File: config.mk
export PLATFORM = asap7
export DESIGN_NAME = conv_mac_scheduler
export DESIGN_NICKNAME = d
export VERILOG_FILES = /design/src/rtl/conv_mac_scheduler.sv
export SDC_FILE = /design/constraint.sdc
export NUM_CORES = 1
export LEC_CHECK = 0
export BUFFER_PORTS_ARGS = -buffer_cell BUFx2_ASAP7_75t_R
export CAP_MARGIN = 20
export CORE_MARGIN = 1
export CORE_UTILIZATION = 27
export CORNER = BC
export CTS_CLUSTER_SIZE = 25
export DETAILED_ROUTE_END_ITERATION = 10
export HOLD_SLACK_MARGIN = 15.0
export PLACE_DENSITY = 0.53
export SLEW_MARGIN = 30
export SYNTH_ARGS = -nofsm -noshare
export SYNTH_HDL_FRONTEND = slang
export SYNTH_SLANG_ARGS = --single-unit
File: constraint.sdc
# times in ps, capacitances in fF
create_clock -name clk -period 300 [get_ports clk]
set_input_delay 90 -clock clk [delete_from_list [all_inputs] [get_ports clk]]
set_output_delay 90 -clock clk [all_outputs]
set_load 1 [all_outputs]
File: src/rtl/conv_mac_scheduler.sv
// rtl/conv_mac_scheduler.sv - sequencer for a 1-D valid convolution over a single-port x memory and filter ROM
//
// Purpose: loads LENX samples into x memory, then for each output index k
// issues addresses k+j / j (j = 0..LENF-1) to x memory and filter ROM,
// strobes the accumulator and presents the result with a valid/ready handshake.
//
// Ports:
//   clk, reset             single clock, synchronous active-high reset
//   s_valid_x / s_ready_x  sample input handshake (accepted only while loading)
//   x_wr_en, x_addr        x memory write strobe and shared read/write address
//   f_addr                 filter ROM address
//   clr_acc, en_acc        accumulator clear / accumulate strobes
//   m_valid_y / m_ready_y  result handshake
//   out_idx                index k of the result being computed / presented
//   frame_done             one-cycle pulse after the last result of a frame is taken
module conv_mac_scheduler #(
    parameter int LENX  = 8,
    parameter int LENF  = 4,
    parameter int ADDRX = 3,
    parameter int ADDRF = 2
) (
    input  logic             clk,
    input  logic             reset,
    input  logic             s_valid_x,
    output logic             s_ready_x,
    output logic             x_wr_en,
    output logic [ADDRX-1:0] x_addr,
    output logic [ADDRF-1:0] f_addr,
    output logic             clr_acc,
    output logic             en_acc,
    output logic             m_valid_y,
    input  logic             m_ready_y,
    output logic [ADDRX-1:0] out_idx,
    output logic             frame_done
);

    typedef enum logic [2:0] {
        S_LOAD,
        S_CLR,
        S_MAC,
        S_DRAIN,
        S_OUT
    } state_t;

    localparam logic [ADDRX-1:0] WC_LAST = ADDRX'(LENX - 1);
    localparam logic [ADDRX-1:0] K_LAST  = ADDRX'(LENX - LENF);
    localparam logic [ADDRF-1:0] J_LAST  = ADDRF'(LENF - 1);

    state_t           r_state;
    state_t           w_next;
    logic [ADDRX-1:0] r_wc;
    logic [ADDRX-1:0] r_k;
    logic [ADDRF-1:0] r_j;
    logic [ADDRX-1:0] r_xa;    // last issued x read address, held through DRAIN/OUT
    logic [ADDRF-1:0] r_fa;    // last issued filter address
    logic             r_en_acc;
    logic             r_frame_done;
    logic [ADDRX-1:0] w_kj;
    logic             w_hs;

    assign w_kj       = r_k + ADDRX'(r_j);
    assign w_hs       = (r_state == S_OUT) && m_ready_y;
    assign out_idx    = r_k;
    assign en_acc     = r_en_acc;
    assign frame_done = r_frame_done;

    always_ff @(posedge clk) begin
        if (reset) begin
            r_state <= S_LOAD;
        end else begin
            r_state <= w_next;
        end
    end

    always_comb begin
        w_next    = r_state;
        s_ready_x = 1'b0;
        x_wr_en   = 1'b0;
        x_addr    = r_xa;
        f_addr    = r_fa;
        clr_acc   = reset;
        m_valid_y = 1'b0;
        case (r_state)
            S_LOAD: begin
                s_ready_x = 1'b1;
                x_wr_en   = s_valid_x;
                x_addr    = r_wc;
                f_addr    = '0;
                if (s_valid_x && (r_wc == WC_LAST)) begin
                    w_next = S_CLR;
                end
            end
            S_CLR: begin
                // tap 0 is issued here, so a one-tap filter skips MAC entirely
                clr_acc = 1'b1;
                x_addr  = r_k;
                f_addr  = '0;
                w_next  = (LENF == 1) ? S_DRAIN : S_MAC;
            end
            S_MAC: begin
                x_addr = w_kj;
                f_addr = r_j;
                if (r_j == J_LAST) begin
                    w_next = S_DRAIN;
                end
            end
            S_DRAIN: begin
                // waits out the read latency of the last tap
                w_next = S_OUT;
            end
            S_OUT: begin
                m_valid_y = 1'b1;
                if (m_ready_y) begin
                    w_next = (r_k == K_LAST) ? S_LOAD : S_CLR;
                end
            end
            default: begin
                w_next = S_LOAD;
            end
        endcase
    end

    always_ff @(posedge clk) begin
        if (reset) begin
            r_wc         <= '0;
            r_k          <= '0;
            r_j          <= '0;
            r_xa         <= '0;
            r_fa         <= '0;
            r_en_acc     <= 1'b0;
            r_frame_done <= 1'b0;
        end else begin
            // memory data for an address issued in CLR/MAC arrives one cycle later
            r_en_acc     <= (r_state == S_CLR) || (r_state == S_MAC);
            r_frame_done <= w_hs && (r_k == K_LAST);
            case (r_state)
                S_LOAD: begin
                    if (s_valid_x) begin
                        r_wc <= (r_wc == WC_LAST) ? '0 : r_wc + 1'b1;
                    end
                end
                S_CLR: begin
                    r_j  <= ADDRF'(1);
                    r_xa <= r_k;
                    r_fa <= '0;
                end
                S_MAC: begin
                    r_j  <= r_j + 1'b1;
                    r_xa <= w_kj;
                    r_fa <= r_j;
                end
                S_OUT: begin
                    if (m_ready_y) begin
                        r_k <= (r_k == K_LAST) ? '0 : r_k + 1'b1;
                    end
                end
                default: begin
                end
            endcase
        end
    end

endmodule

---- Word level (Yosys, flattened, before mapping) ----
Cells that the tools add are included.
word-level totals
  word-level logic and storage cells ...... 48
  output and inout bits ................... 14
  register bits ........................... 18
cells by class
  reduce and logical (&&, ||, !) cells .... 10
  muxes and demuxes ....................... 16
  add/subtract/negate cells ............... 4
  eq/ne operators ......................... 10
operators with widths
  operator               count
  $mux W3                5
  $pmux W3 S5            1
  $pmux W2 S2            3
  $eq A3 B3 Y1 const B   3
  $pmux W3 S3            1
  $add A3 B1 Y3 const B  2
  $eq A3 B2 Y1 const B   2
  $ne A2 B2 Y1 const B   3
  $pmux W3 S2            1
  $mux W1                5
  $reduce_and A2 Y1      2
  $add A3 B2 Y3          1
  $eq A3 B1 Y1 const B   1
  $logic_and A1 B1 Y1    3
  $logic_not A3 Y1       1
  $reduce_and A3 Y1      1
  $add A2 B1 Y2 const B  1
  $eq A2 B2 Y1 const B   1
  $reduce_bool A2 Y1     1
  $reduce_or A2 Y1       1
  $logic_or A1 B1 Y1     1

---- Logic depth before layout (Yosys ltp) ----
Gate-level depths: netlist of the first run.
  word-level depth ........................ 4
  gate-level depth with buffers ........... 7
  gate-level depth less buffers ........... 6

---- Least setup slack after synthesis of the first run ----
Ideal clock, no wire load.
  kind .................................... reg2out
  from .................................... register r_k[0] (netlist: out_idx[0])
  to ...................................... output x_addr[2]
  slack ................................... 29.4 ps
  arrival time ............................ 180.6 ps
  cell stages (with the launch flop) ...... 8
  path buffers ............................ 1
  cell sequence ........................... DFFHQNx1 -> BUFx3 -> OR2x2 -> FAx1 -> XNOR2x2 -> OA21x2 -> OR3x1 -> OA211x2
on the way
  word-level cells in the longest chain between the ends .. 2
ends and longest elaborated chain
  what                    RTL line  RTL
  start, declared         52        logic [ADDRX-1:0] r_k;
  start signal, assigned  154       r_k <= (r_k == K_LAST) ? '0 : r_k + 1'b1;
  $add A3 B2 Y3           61        assign w_kj = r_k + ADDRX'(r_j);
  $pmux W3 S3             83        case (r_state)
  end, declared           27        output logic [ADDRX-1:0] x_addr,
Every way passes these cells.

---- Worst setup path after layout of the first run ----
  from .................................... register r_j[0]
  to ...................................... output x_addr[2]
on the way
  word-level cells in the longest chain between the ends .. 2
ends and longest elaborated chain
  what                    RTL line  RTL
  start, declared         53        logic [ADDRF-1:0] r_j;
  start signal, assigned  148       r_j <= r_j + 1'b1;
  $add A3 B2 Y3           61
  $pmux W3 S3             83
Every way passes these cells.

==> tab_implementation.tex, run 1 <==
\begin{tabular}{lr}
\hline
Metric & Value \\
\hline
\multicolumn{2}{l}{\textbf{Run status}} \\
\quad Outcome & finished with violations \\
\quad Violations in the final reports & setup timing \\
\multicolumn{2}{l}{\textbf{Worst setup path}} \\
\quad List of cells traversed by the critical path & OR2x2 > FAx1 > XNOR2x2 > OA21x2 > OR3x1 > OA211x2 > BUFx3 \\
\quad Crit path required time & 210 ps \\
\quad Crit-path max cell delay & roughly 40 ps \\
\quad Worst reg2reg setup slack & 115 ps \\
\quad Buffers and inverters on the worst path & 1 \\
\quad CP max-delay cell & DFFHQNx1 \\
\quad Worst-case reg-to-reg path depth & 5 \\
\quad Critical path endpoint category & output port \\
\quad Maximum net fanout on the critical path & 2 \\
\quad Critical path class & reg2out \\
\quad Critical path data arrival time & 213 ps \\
\quad Worst r2r src & r\_state[1]\$\_SDFFE\_PP0P\_ \\
\quad CP Launch Type & flop \\
\quad Dominant delay contributor by cell family on the critical path & compound AO/OA/AOI/OAI gates \\
\quad Reg-to-reg endpoint & r\_wc[2]\$\_SDFFE\_PP0P\_ \\
\multicolumn{2}{l}{\textbf{Synthesis}} \\
\quad Top cell type by total area after synthesis & DFFHQNx1 \\
\quad Post-synth net total & 131 \\
\quad Yosys top cell area share & around a third \\
\quad Flop and latch count out of synthesis & 18 \\
\quad Count of yosys warnings during synthesis & 1 \\
\quad Post-Syn Instances & 126 \\
\quad Post-Synthesis Mean Instance Area & 0.128 um2 \\
\quad Synth cell types & 35 \\
\quad Netlist area before placement & $\sim$16 um2 \\
\quad Sequential fraction of the synthesis area & 32.7\% \\
\quad Leading cell types by total area after synthesis & DFFHQNx1 (33\%), AO21x1 (4.9\%), INVx1 (4.6\%) \\
\multicolumn{2}{l}{\textbf{STA}} \\
\quad Worst Max-Slew Pin Slew & 68.6 ps \\
\quad Sum of negative setup slack & -2.63 ps \\
\quad Worst Skew & 3.02 ps \\
\quad Number of slew-limit violations in the final report & 0 \\
\quad Unrepaired setup endpoints after global routing & true \\
\quad Setup slack after layout & -2.63 ps \\
\quad Relative slew margins & 78.6\% \\
\quad Final setup viols & 1 \\
\quad Count of final hold-check violations & 0 \\
\quad Post-route fraction of the period consumed by the critical path & 101\% \\
\quad Top achievable clock speed & 3300 MHz \\
\quad Shortest period the worst path allows & between 300 and 400 ps \\
\multicolumn{2}{l}{\textbf{Flow run}} \\
\quad Max-capacitance violation count & 0 \\
\multicolumn{2}{l}{\textbf{Clocking}} \\
\quad H-tree level count & 1 \\
\quad Clock tree from TritonCTS & done \\
\quad Cts bufs inserted & 3 \\
\quad Root Buffer & BUFx2 \\
\quad Clock insertion delay at the later pin of the skew report & roughly 33 ps \\
\quad Number of buffers inserted for hold repair after clock tree synthesis & 0 \\
\quad Maximum clock insertion buffer count & 2 \\
\quad CTS Sinks & 18 \\
\quad Number of setup buffers added after CTS & 0 \\
\quad Clock edge transition at the registers on the reported setup and hold paths & 24 ps \\
\multicolumn{2}{l}{\textbf{Worst hold path}} \\
\quad Number of cells on the worst hold path & 2 \\
\quad HP Start & r\_xa[0]\$\_SDFFE\_PP0P\_ \\
\quad Hold-critical path endpoint & r\_xa[0]\$\_SDFFE\_PP0P\_ \\
\quad Hold Path Class & reg2reg \\
\multicolumn{2}{l}{\textbf{Power}} \\
\quad Maximum resistive drop on vdd & 1.57 mV \\
\quad Clock share of power & a little under a fifth \\
\quad Relative contribution of sequential cells to total power & 48.5\% \\
\quad Power per unit of standard cell area & between 10000 and 15000 nW/um2 \\
\quad Leakage component of the power & 12.8 nW \\
\quad Proportion of total power due to net switching & 30.7\% \\
\quad Comb pwr share & 32.3\% \\
\quad Internal & about 0.00015 W \\
\quad Switching power of the nets & roughly 0.000067 W \\
\multicolumn{2}{l}{\textbf{Die}} \\
\quad Number of top-level design ports & 18 \\
\quad Die Outline Area & 94.4 um2 \\
\quad Vert. Die Dim & 9.71 um \\
\quad Area inside the core boundary & slightly below 60 um2 \\
\quad Starting density of the core & 27.7\% \\
\quad Row cnt & 28 \\
\quad Die width & 9.71 um \\
\multicolumn{2}{l}{\textbf{Place}} \\
\quad Post-DP HPWL & between 200 and 250 um \\
\quad Routability cong. & 0.510 \\
\quad Number of port buffers & 17 \\
\quad Placement-stage worst setup slack & 32.4 ps \\
\multicolumn{2}{l}{\textbf{Finish}} \\
\quad Proportion of layout cells with a drive suffix above 1 & 37.2\% \\
\quad Final-stage net count & $\sim$150 \\
\quad Synth-to-Final Area Change & 18.1\% \\
\quad Diode count & 0 \\
\quad Commonest cells after routing, fill and taps aside & BUFx2 (18), DFFHQNx1 (18), INVx1 (17), AO21x1 (9) \\
\quad Utilization after layout & 32.7\% \\
\multicolumn{2}{l}{\textbf{Detailed routing}} \\
\quad Average wire per standard cell & 1.61 um \\
\quad Antenna viol nets, final & 0 \\
\quad DRT Pass-1 Iters & 3 \\
\quad First-iteration detailed-routing DRC count & 57 \\
\quad Remaining DRCs & 0 \\
\quad Vias per inst & 5.97 \\
\quad Routed wire length & 324 um \\
\quad Via count & approximately 1200 \\
\multicolumn{2}{l}{\textbf{GRT}} \\
\quad Global-route wire length before repair & about 540 um \\
\quad Number of global-route vias before repair & 1197 \\
\quad Largest net degree at the start of global routing & 14 \\
\quad Grt ovf & 0 \\
\quad Tot GR Track Use & 4.38\% \\
\hline
\end{tabular}
==> sequential cells by signal, indices dropped and copies added (netlist names) <==
name and cells:
out_idx 3, r_state 3, r_wc 3, r_xa 3, r_fa 2, r_j 2
en_acc 1, frame_done 1
==> metal layers <==
metal	global-route usage (%)	vias up	wire length, um
M7	0	-	0
M6	0	0	0
M5	2.42	0	17
M4	0.928	14	16
M3	8.58	57	160
M2	9.42	658	130
M1	-	470	-
==> synth_stat cells <==
cell type and n:
XNOR2x1 2, OAI22x1 2, AOI221x1 2, OA211x2 3, NOR2x1 4, OR3x4 3
FAx1 1, AOI22x1 2, BUFx2 3, OR4x1 1, OA21x2 4, DFFHQNx1 18
NAND2x1 8, OR5x1 2, BUFx6f 1, XOR2x2 1, AO22x1 1, BUFx12f 1
AND2x4 1, AND3x1 8, XNOR2x2 3, AND4x1 1, AO221x1 3, OAI21x1 3
OR4x2 1, AO21x1 9, INVx2 1, OR3x1 4, AND5x1 2, AND2x2 5
OR2x2 3, AOI21x1 1, AND4x2 2, BUFx3 3, INVx1 17
==> cells by family (layout without fill, tap and decap cells) <==
logic type      count (synthesis)  count (layout)  share of synthesized area (%)
buf+inv                        26              45                           10.5
compound gates                 30              30                           22.2
flops                          18              18                           32.7
simple gates                   45              45                           27.1
xor+xnor                        6               6                           6.17
fa+ha+maj                       1               1                           1.27
==> what timing repair did <==
action	4_1_cts	5_1_grt
resized for setup	1	1
pin swaps	5	2
setup endpoints to repair	1	2
==> worst max-delay path by stage <==
stage / from / to / depth (start not counted) / slack [ps]
detailed placement: r_j[0]$_SDFFE_PP0P_ / x_addr[2] / 7 / 32
floorplan: out_idx[0]$_SDFFE_PP0P_ / x_addr[2] / 7 / 29
global route: out_idx[0]$_SDFFE_PP0P_ / x_addr[2] / 7 / -11
global placement: out_idx[0]$_SDFFE_PP0P_ / x_addr[2] / 7 / 33
CTS: r_j[0]$_SDFFE_PP0P_ / x_addr[2] / 7 / -6
finish: r_j[0]$_SDFFE_PP0P_ / x_addr[2] / 7 / -3
==> power groups by stage <==
stage                     Combinational, W  Clock (W)  Sequential (W)
after floorplan                  0.0000588          0        0.000109
after global placement           0.0000696          0        0.000109
after detailed placement         0.0000698          0        0.000110
after CTS                        0.0000704  0.0000422        0.000106
after global routing             0.0000740  0.0000453        0.000106
final                            0.0000703  0.0000418        0.000106
==> metrics by stage <==
| step | instance area [um2] | power [W] | instances | hold slack, ps |
|---|---|---|---|---|
| 2_1_floorplan | 16.1 | 0.000168 | 126 | 43.3 |
| 3_3_place_gp | 18.7 | 0.000179 | 198 | 45.9 |
| 3_5_place_dp | 18.7 | 0.000179 | 198 | 46.6 |
| 4_1_cts | 19.0 | 0.000218 | 201 | 47.5 |
| 5_1_grt | 19.0 | 0.000225 | 201 | 50.0 |
| 6_report | 19.0 | 0.000218 | 201 | 46.8 |
==> tightest hold or removal path: cells and delay by family (launching register included) <==
| kind | cells | cell delay, ps |
|---|---|---|
| and+or+nand+nor | 1 | 14 |
| AOI/OAI and AO/OA | 1 | 5 |
| DFF | 1 | 41 |
==> area by class of cell <==
| cell class | count | area, um2 |
|---|---|---|
| clock buffers | 3 | 0.219 |
| fillers | 294 | 39.0 |
| inverters | 18 | 0.802 |
| multi-input cells | 82 | 9.13 |
| flip-flops and latches | 18 | 5.25 |
| well taps | 56 | 1.63 |
| repair buffers | 24 | 1.94 |
No activity file was read; power rests on OpenSTA's default activity.
==> run 2: changes to the inputs <==
- PLACE_DENSITY: 0.53 -> 0.48
==> tab_implementation.tex, run 2 (synthesis results as in run 1) <==
\begin{tabular}{lr}
\hline
Metric & Value \\
\hline
\multicolumn{2}{l}{\textbf{Clocking}} \\
\quad H-tree level count & 1 \\
\quad CTS Sinks & 18 \\
\quad Clock insertion delay at the later pin of the skew report & 35 ps \\
\quad Root Buffer & BUFx2 \\
\quad Cts bufs inserted & 3 \\
\quad Maximum clock insertion buffer count & 2 \\
\quad Clock edge transition at the registers on the reported setup and hold paths & 26 ps \\
\quad Clock tree from TritonCTS & done \\
\quad Number of buffers inserted for hold repair after clock tree synthesis & 0 \\
\multicolumn{2}{l}{\textbf{STA}} \\
\quad Relative slew margins & $\sim$79\% \\
\quad Number of slew-limit violations in the final report & 0 \\
\quad Shortest period the worst path allows & approximately 310 ps \\
\quad Final setup viols & 1 \\
\quad Setup slack after layout & -6.36 ps \\
\quad Post-route fraction of the period consumed by the critical path & 102\% \\
\quad Count of final hold-check violations & 0 \\
\quad Unrepaired setup endpoints after global routing & true \\
\quad Top achievable clock speed & 3260 MHz \\
\quad Worst Max-Slew Pin Slew & 67.8 ps \\
\quad Worst Skew & 2.51 ps \\
\quad Sum of negative setup slack & -6.36 ps \\
\multicolumn{2}{l}{\textbf{Run status}} \\
\quad Outcome & finished with violations \\
\quad Violations in the final reports & setup timing \\
\multicolumn{2}{l}{\textbf{Power}} \\
\quad Clock share of power & 23.4\% \\
\quad Internal & 0.000158 W \\
\quad Proportion of total power due to net switching & 30.9\% \\
\quad Leakage component of the power & 13.0 nW \\
\quad Power per unit of standard cell area & 11900 nW/um2 \\
\quad Relative contribution of sequential cells to total power & 45.8\% \\
\quad Maximum resistive drop on vdd & 1.88 mV \\
\quad Comb pwr share & around 30\% \\
\quad Switching power of the nets & 0.0000709 W \\
\multicolumn{2}{l}{\textbf{Die}} \\
\quad Starting density of the core & 27.7\% \\
\quad Die Outline Area & 94.4 um2 \\
\quad Die width & 9.71 um \\
\quad Vert. Die Dim & 9.71 um \\
\quad Row cnt & 28 \\
\quad Number of top-level design ports & 18 \\
\quad Area inside the core boundary & 58.0 um2 \\
\multicolumn{2}{l}{\textbf{Worst hold path}} \\
\quad Number of cells on the worst hold path & 2 \\
\quad HP Start & r\_xa[0]\$\_SDFFE\_PP0P\_ \\
\quad Hold Path Class & reg2reg \\
\multicolumn{2}{l}{\textbf{Detailed routing}} \\
\quad Routed wire length & 338 um \\
\quad Vias per inst & between 5 and 6 \\
\quad Remaining DRCs & 0 \\
\quad Via count & about 1200 \\
\quad Antenna viol nets, final & 0 \\
\quad Average wire per standard cell & 1.66 um \\
\quad DRT Pass-1 Iters & 2 \\
\quad First-iteration detailed-routing DRC count & 42 \\
\multicolumn{2}{l}{\textbf{Finish}} \\
\quad Proportion of layout cells with a drive suffix above 1 & 38.5\% \\
\quad Fillers & 304 \\
\quad Utilization after layout & between 30 and 40\% \\
\quad Diode count & 0 \\
\quad Final std cells w/o fill & 204 \\
\quad Synth-to-Final Area Change & 19.5\% \\
\quad Post-route cell area & 19.2 um2 \\
\quad Commonest cells after routing, fill and taps aside & BUFx2 (18), DFFHQNx1 (18), INVx1 (17), BUFx3 (11), AO21x1 (9) \\
\quad Final-stage net count & 154 \\
\multicolumn{2}{l}{\textbf{Worst setup path}} \\
\quad CP Launch Type & flop \\
\quad List of cells traversed by the critical path & OR2x2 > FAx1 > XNOR2x2 > OA21x2 > OR3x1 > OA211x2 > BUFx3 \\
\quad Critical path data arrival time & 216 ps \\
\quad Critical path endpoint category & output port \\
\quad Worst setup path startpoint & out\_idx[0]\$\_SDFFE\_PP0P\_ \\
\quad Maximum net fanout on the critical path & 2 \\
\quad Critical path class & reg2out \\
\quad Crit path required time & 210 ps \\
\quad Crit-path max cell delay & between 40 and 50 ps \\
\quad Worst r2r src & r\_state[2]\$\_SDFFE\_PP0P\_ \\
\quad Worst-case reg-to-reg path depth & 5 \\
\quad CP max-delay cell & DFFHQNx1 \\
\multicolumn{2}{l}{\textbf{GRT}} \\
\quad Global-route wire length before repair & between 500 and 600 um \\
\quad Grt ovf & 0 \\
\quad Tot GR Track Use & under 10\% \\
\quad Largest net degree at the start of global routing & 15 \\
\quad Number of global-route vias before repair & around 1100 \\
\multicolumn{2}{l}{\textbf{Place}} \\
\quad Total cell area at the placement stage & 18.7 um2 \\
\quad Routability cong. & 0.493 \\
\quad Number of cells in the design after placement & 198 \\
\quad Number of port buffers & 17 \\
\quad Post-DP HPWL & 254 um \\
\multicolumn{2}{l}{\textbf{Flow run}} \\
\quad Max-capacitance violation count & 0 \\
\hline
\end{tabular}
run 2: stage by stage:
| stage | hold slack [ps] | total power [W] | setup slack [ps] |
|---|---|---|---|
| after floorplan | 43.3 | 0.000168 | 29.4 |
| after detailed placement | 45.7 | 0.000179 | 32.0 |
| after global routing | 48.7 | 0.000237 | -13.6 |
| after CTS | 46.8 | 0.000230 | -7.90 |
| final | 46.5 | 0.000229 | -6.36 |
| after global placement | 45.4 | 0.000178 | 33.5 |
run 2: worst max-delay path: cells and delay by family, from the launching register on:
kind / cells / cell delay (ps)
adders and majority gates: 1 / 18
AOI/OAI and AO/OA: 2 / 42
and+or+nand+nor: 2 / 38
buffers and inverters: 1 / 13
xor gates and xnor gates: 1 / 29
DFF: 1 / 41
run 2: cell type report:
| type | instances | area (um2) | area share [%] |
|---|---|---|---|
| Sequential cell | 18 | 5.25 | 27.3 |
| Timing Repair Buffer | 26 | 2.06 | 10.7 |
| Tap cell | 56 | 1.63 | 8.50 |
| Multi-Input combinational cell | 82 | 9.13 | 47.5 |
| Inverter | 18 | 0.802 | 4.18 |
| Clock buffer | 4 | 0.335 | 1.75 |
run 2: timing repair:
item,4_1_cts,5_1_grt
setup buffers,1,1
setup endpoints to repair,1,2
hold endpoints to repair,0,0
cloned,0,0
pin swaps,5,2
gates resized for setup,1,1
run 2: path summary, 6_finish.rpt:
| path | end | slack [ps] |
|---|---|---|
| max | x_addr[2] | -6 |
| min reg2reg | r_xa[0]$_SDFFE_PP0P_ | 46 |
| max reg2reg | r_wc[2]$_SDFFE_PP0P_ | 115 |
| min | r_xa[0]$_SDFFE_PP0P_ | 46 |
run 2: metal layers:
metal / track usage [%] / vias to the layer above / wire length [um]
M1: - / 475 / -
M2: 10.4 / 637 / 143
M3: 8.71 / 55 / 165
M4: 1.05 / 18 / 14
M5: 2.07 / 0 / 15
M6: 0 / 0 / 0
M7: 0 / - / 0
run 2: power by group through the flow:
stage | combinational (W) | sequential [W] | clock [W]
2_1_floorplan | 0.0000588 | 0.000109 | 0
3_3_place_gp | 0.0000695 | 0.000109 | 0
3_5_place_dp | 0.0000701 | 0.000109 | 0
4_1_cts | 0.0000706 | 0.000105 | 0.0000542
5_1_grt | 0.0000739 | 0.000106 | 0.0000573
6_report | 0.0000706 | 0.000105 | 0.0000538
==> run 3: changes to the inputs <==
- CORE_UTILIZATION: 27 -> 25
- PLACE_DENSITY: 0.48 -> 0.45
==> tab_implementation.tex, run 3 (synthesis results as in run 1) <==
\begin{tabular}{lr}
\hline
Metric & Value \\
\hline
\multicolumn{2}{l}{\textbf{STA}} \\
\quad Setup slack after layout & -4.60 ps \\
\quad Shortest period the worst path allows & between 300 and 400 ps \\
\quad Worst Max-Slew Pin Slew & 68.5 ps \\
\quad Count of final hold-check violations & 0 \\
\quad Worst Skew & 2.58 ps \\
\quad Unrepaired setup endpoints after global routing & true \\
\quad Final setup viols & 1 \\
\quad Number of slew-limit violations in the final report & 0 \\
\quad Relative slew margins & 78.6\% \\
\quad Post-route fraction of the period consumed by the critical path & 102\% \\
\quad Top achievable clock speed & 3280 MHz \\
\multicolumn{2}{l}{\textbf{Worst setup path}} \\
\quad Reg-to-reg endpoint & r\_wc[2]\$\_SDFFE\_PP0P\_ \\
\quad Worst reg2reg setup slack & $\sim$120 ps \\
\quad Crit path required time & 210 ps \\
\quad CP Launch Type & flop \\
\quad Maximum net fanout on the critical path & 2 \\
\quad Worst r2r src & r\_state[2]\$\_SDFFE\_PP0P\_ \\
\quad Critical path class & reg2out \\
\quad Critical path data arrival time & 215 ps \\
\quad Worst-case reg-to-reg path depth & 5 \\
\quad Critical path endpoint category & output port \\
\multicolumn{2}{l}{\textbf{Worst hold path}} \\
\quad Hold-critical path endpoint & r\_xa[0]\$\_SDFFE\_PP0P\_ \\
\quad Hold Path Class & reg2reg \\
\quad Number of cells on the worst hold path & 2 \\
\quad HP Start & r\_xa[0]\$\_SDFFE\_PP0P\_ \\
\multicolumn{2}{l}{\textbf{Place}} \\
\quad Routability cong. & about 0.50 \\
\quad Number of cells in the design after placement & 200 \\
\quad Placement-stage worst setup slack & 31.2 ps \\
\quad Total cell area at the placement stage & 18.8 um2 \\
\quad Post-DP HPWL & 252 um \\
\quad Number of port buffers & 17 \\
\multicolumn{2}{l}{\textbf{Power}} \\
\quad Internal & between 0.00015 and 0.0002 W \\
\quad Relative contribution of sequential cells to total power & between 40 and 50\% \\
\quad Power per unit of standard cell area & between 10000 and 15000 nW/um2 \\
\quad Maximum resistive drop on vdd & 1.79 mV \\
\quad Leakage component of the power & 13.3 nW \\
\quad Clock share of power & 22.5\% \\
\quad Switching power of the nets & 0.0000697 W \\
\quad Proportion of total power due to net switching & 30.2\% \\
\quad Comb pwr share & 32.0\% \\
\multicolumn{2}{l}{\textbf{Die}} \\
\quad Die Outline Area & between 100 and 150 um2 \\
\quad Vert. Die Dim & roughly 10 um \\
\quad Row cnt & 29 \\
\quad Area inside the core boundary & about 62 um2 \\
\quad Starting density of the core & between 20\% and 30\% \\
\quad Die width & approximately 10 um \\
\quad Number of top-level design ports & 18 \\
\multicolumn{2}{l}{\textbf{Clocking}} \\
\quad Maximum clock insertion buffer count & 2 \\
\quad Clock insertion delay at the later pin of the skew report & 34 ps \\
\quad Clock tree from TritonCTS & done \\
\quad Clock edge transition at the registers on the reported setup and hold paths & 25 ps \\
\quad CTS Sinks & 18 \\
\quad Cts bufs inserted & 3 \\
\quad H-tree level count & 1 \\
\quad Root Buffer & BUFx2 \\
\multicolumn{2}{l}{\textbf{Run status}} \\
\quad Violations in the final reports & setup timing \\
\quad Outcome & finished with violations \\
\multicolumn{2}{l}{\textbf{Finish}} \\
\quad Final std cells w/o fill & just over 200 \\
\quad Fillers & 317 \\
\quad Post-route cell area & 19.4 um2 \\
\quad Commonest cells after routing, fill and taps aside & BUFx2 (18), DFFHQNx1 (18), INVx1 (17), BUFx3 (11), AO21x1 (9) \\
\quad Diode count & 0 \\
\quad Synth-to-Final Area Change & 20.8\% \\
\quad Proportion of layout cells with a drive suffix above 1 & 38.9\% \\
\quad Final-stage net count & 155 \\
\multicolumn{2}{l}{\textbf{GRT}} \\
\quad Grt ovf & 0 \\
\quad Tot GR Track Use & $\sim$4.3\% \\
\quad Largest net degree at the start of global routing & 15 \\
\quad Number of global-route vias before repair & 1148 \\
\quad Global-route wire length before repair & 536 um \\
\multicolumn{2}{l}{\textbf{Detailed routing}} \\
\quad First-iteration detailed-routing DRC count & 21 \\
\quad Vias per inst & 5.84 \\
\quad Average wire per standard cell & 1.61 um \\
\quad Remaining DRCs & 0 \\
\quad Routed wire length & 334 um \\
\quad Via count & 1209 \\
\quad DRT Pass-1 Iters & 2 \\
\quad Antenna viol nets, final & 0 \\
\multicolumn{2}{l}{\textbf{Flow run}} \\
\quad Max-capacitance violation count & 0 \\
\hline
\end{tabular}
-- run 3: changes by cell type in the layout (fill, tap and decap cells not counted), sizes merged --
cell / before / now
BUF: 30 / 31
-- run 3: worst max-delay path by stage --
| stage | startpoint | end | slack [ps] |
|---|---|---|---|
| 2_1_floorplan | out_idx[0]$_SDFFE_PP0P_ | x_addr[2] | 29 |
| 3_3_place_gp | out_idx[0]$_SDFFE_PP0P_ | x_addr[2] | 34 |
| 3_5_place_dp | out_idx[0]$_SDFFE_PP0P_ | x_addr[2] | 31 |
| 4_1_cts | r_j[0]$_SDFFE_PP0P_ | x_addr[2] | -8 |
| 5_1_grt | out_idx[0]$_SDFFE_PP0P_ | x_addr[2] | -12 |
| 6_report | out_idx[0]$_SDFFE_PP0P_ | x_addr[2] | -5 |
-- run 3: power by group through the flow --
| stage | sequential (W) | combinational (W) | clock (W) |
|---|---|---|---|
| final | 0.000105 | 0.0000738 | 0.0000520 |
| after global routing | 0.000106 | 0.0000774 | 0.0000570 |
| after CTS | 0.000105 | 0.0000721 | 0.0000539 |
| after detailed placement | 0.000109 | 0.0000702 | 0 |
| after global placement | 0.000109 | 0.0000699 | 0 |
| after floorplan | 0.000109 | 0.0000588 | 0 |
-- run 3: worst max-delay path: stages (launching register included) --
cell	delay (ps)
DFFHQNx1	40
OR2x2	21
FAx1	17
XNOR2x2	29
OA21x2	17
OR3x1	18
OA211x2	25
BUFx3	13
-- run 3: per-layer routing --
| layer | track usage [%] | vias to the layer above | routed length [um] |
|---|---|---|---|
| M4 | 0.980 | 16 | 19 |
| M5 | 2.13 | 0 | 16 |
| M6 | 0 | 0 | 0 |
| M1 | - | 476 | - |
| M7 | 0 | - | 0 |
| M3 | 8.23 | 57 | 162 |
| M2 | 9.40 | 660 | 135 |
-- run 3: cell type report --
type	instances	area [um2]	share of cell area (%)
Clock buffer	4	0.335	1.73
Multi-Input combinational cell	82	9.13	47.0
Timing Repair Buffer	27	2.20	11.3
Inverter	18	0.802	4.13
Sequential cell	18	5.25	27.0
Tap cell	58	1.69	8.72
-- run 3: through the flow --
step	utilization, %	total power, W	hold slack, ps	setup TNS [ps]
5_1_grt	31.2	0.000240	48.4	-12.7
2_1_floorplan	-	0.000168	43.3	0
3_3_place_gp	30.2	0.000179	45.6	0
3_5_place_dp	30.2	0.000179	45.9	0
4_1_cts	31.1	0.000231	47.0	-8.01
6_report	31.2	0.000231	46.2	-4.60
-- run 3: what timing repair did --
item,in CTS,in global routing
setup buffers,2,1
resized for setup,1,1
pin swaps,5,3
hold buffers,0,0
endpoints found under the setup margin,1,2
hold endpoints to repair,0,0
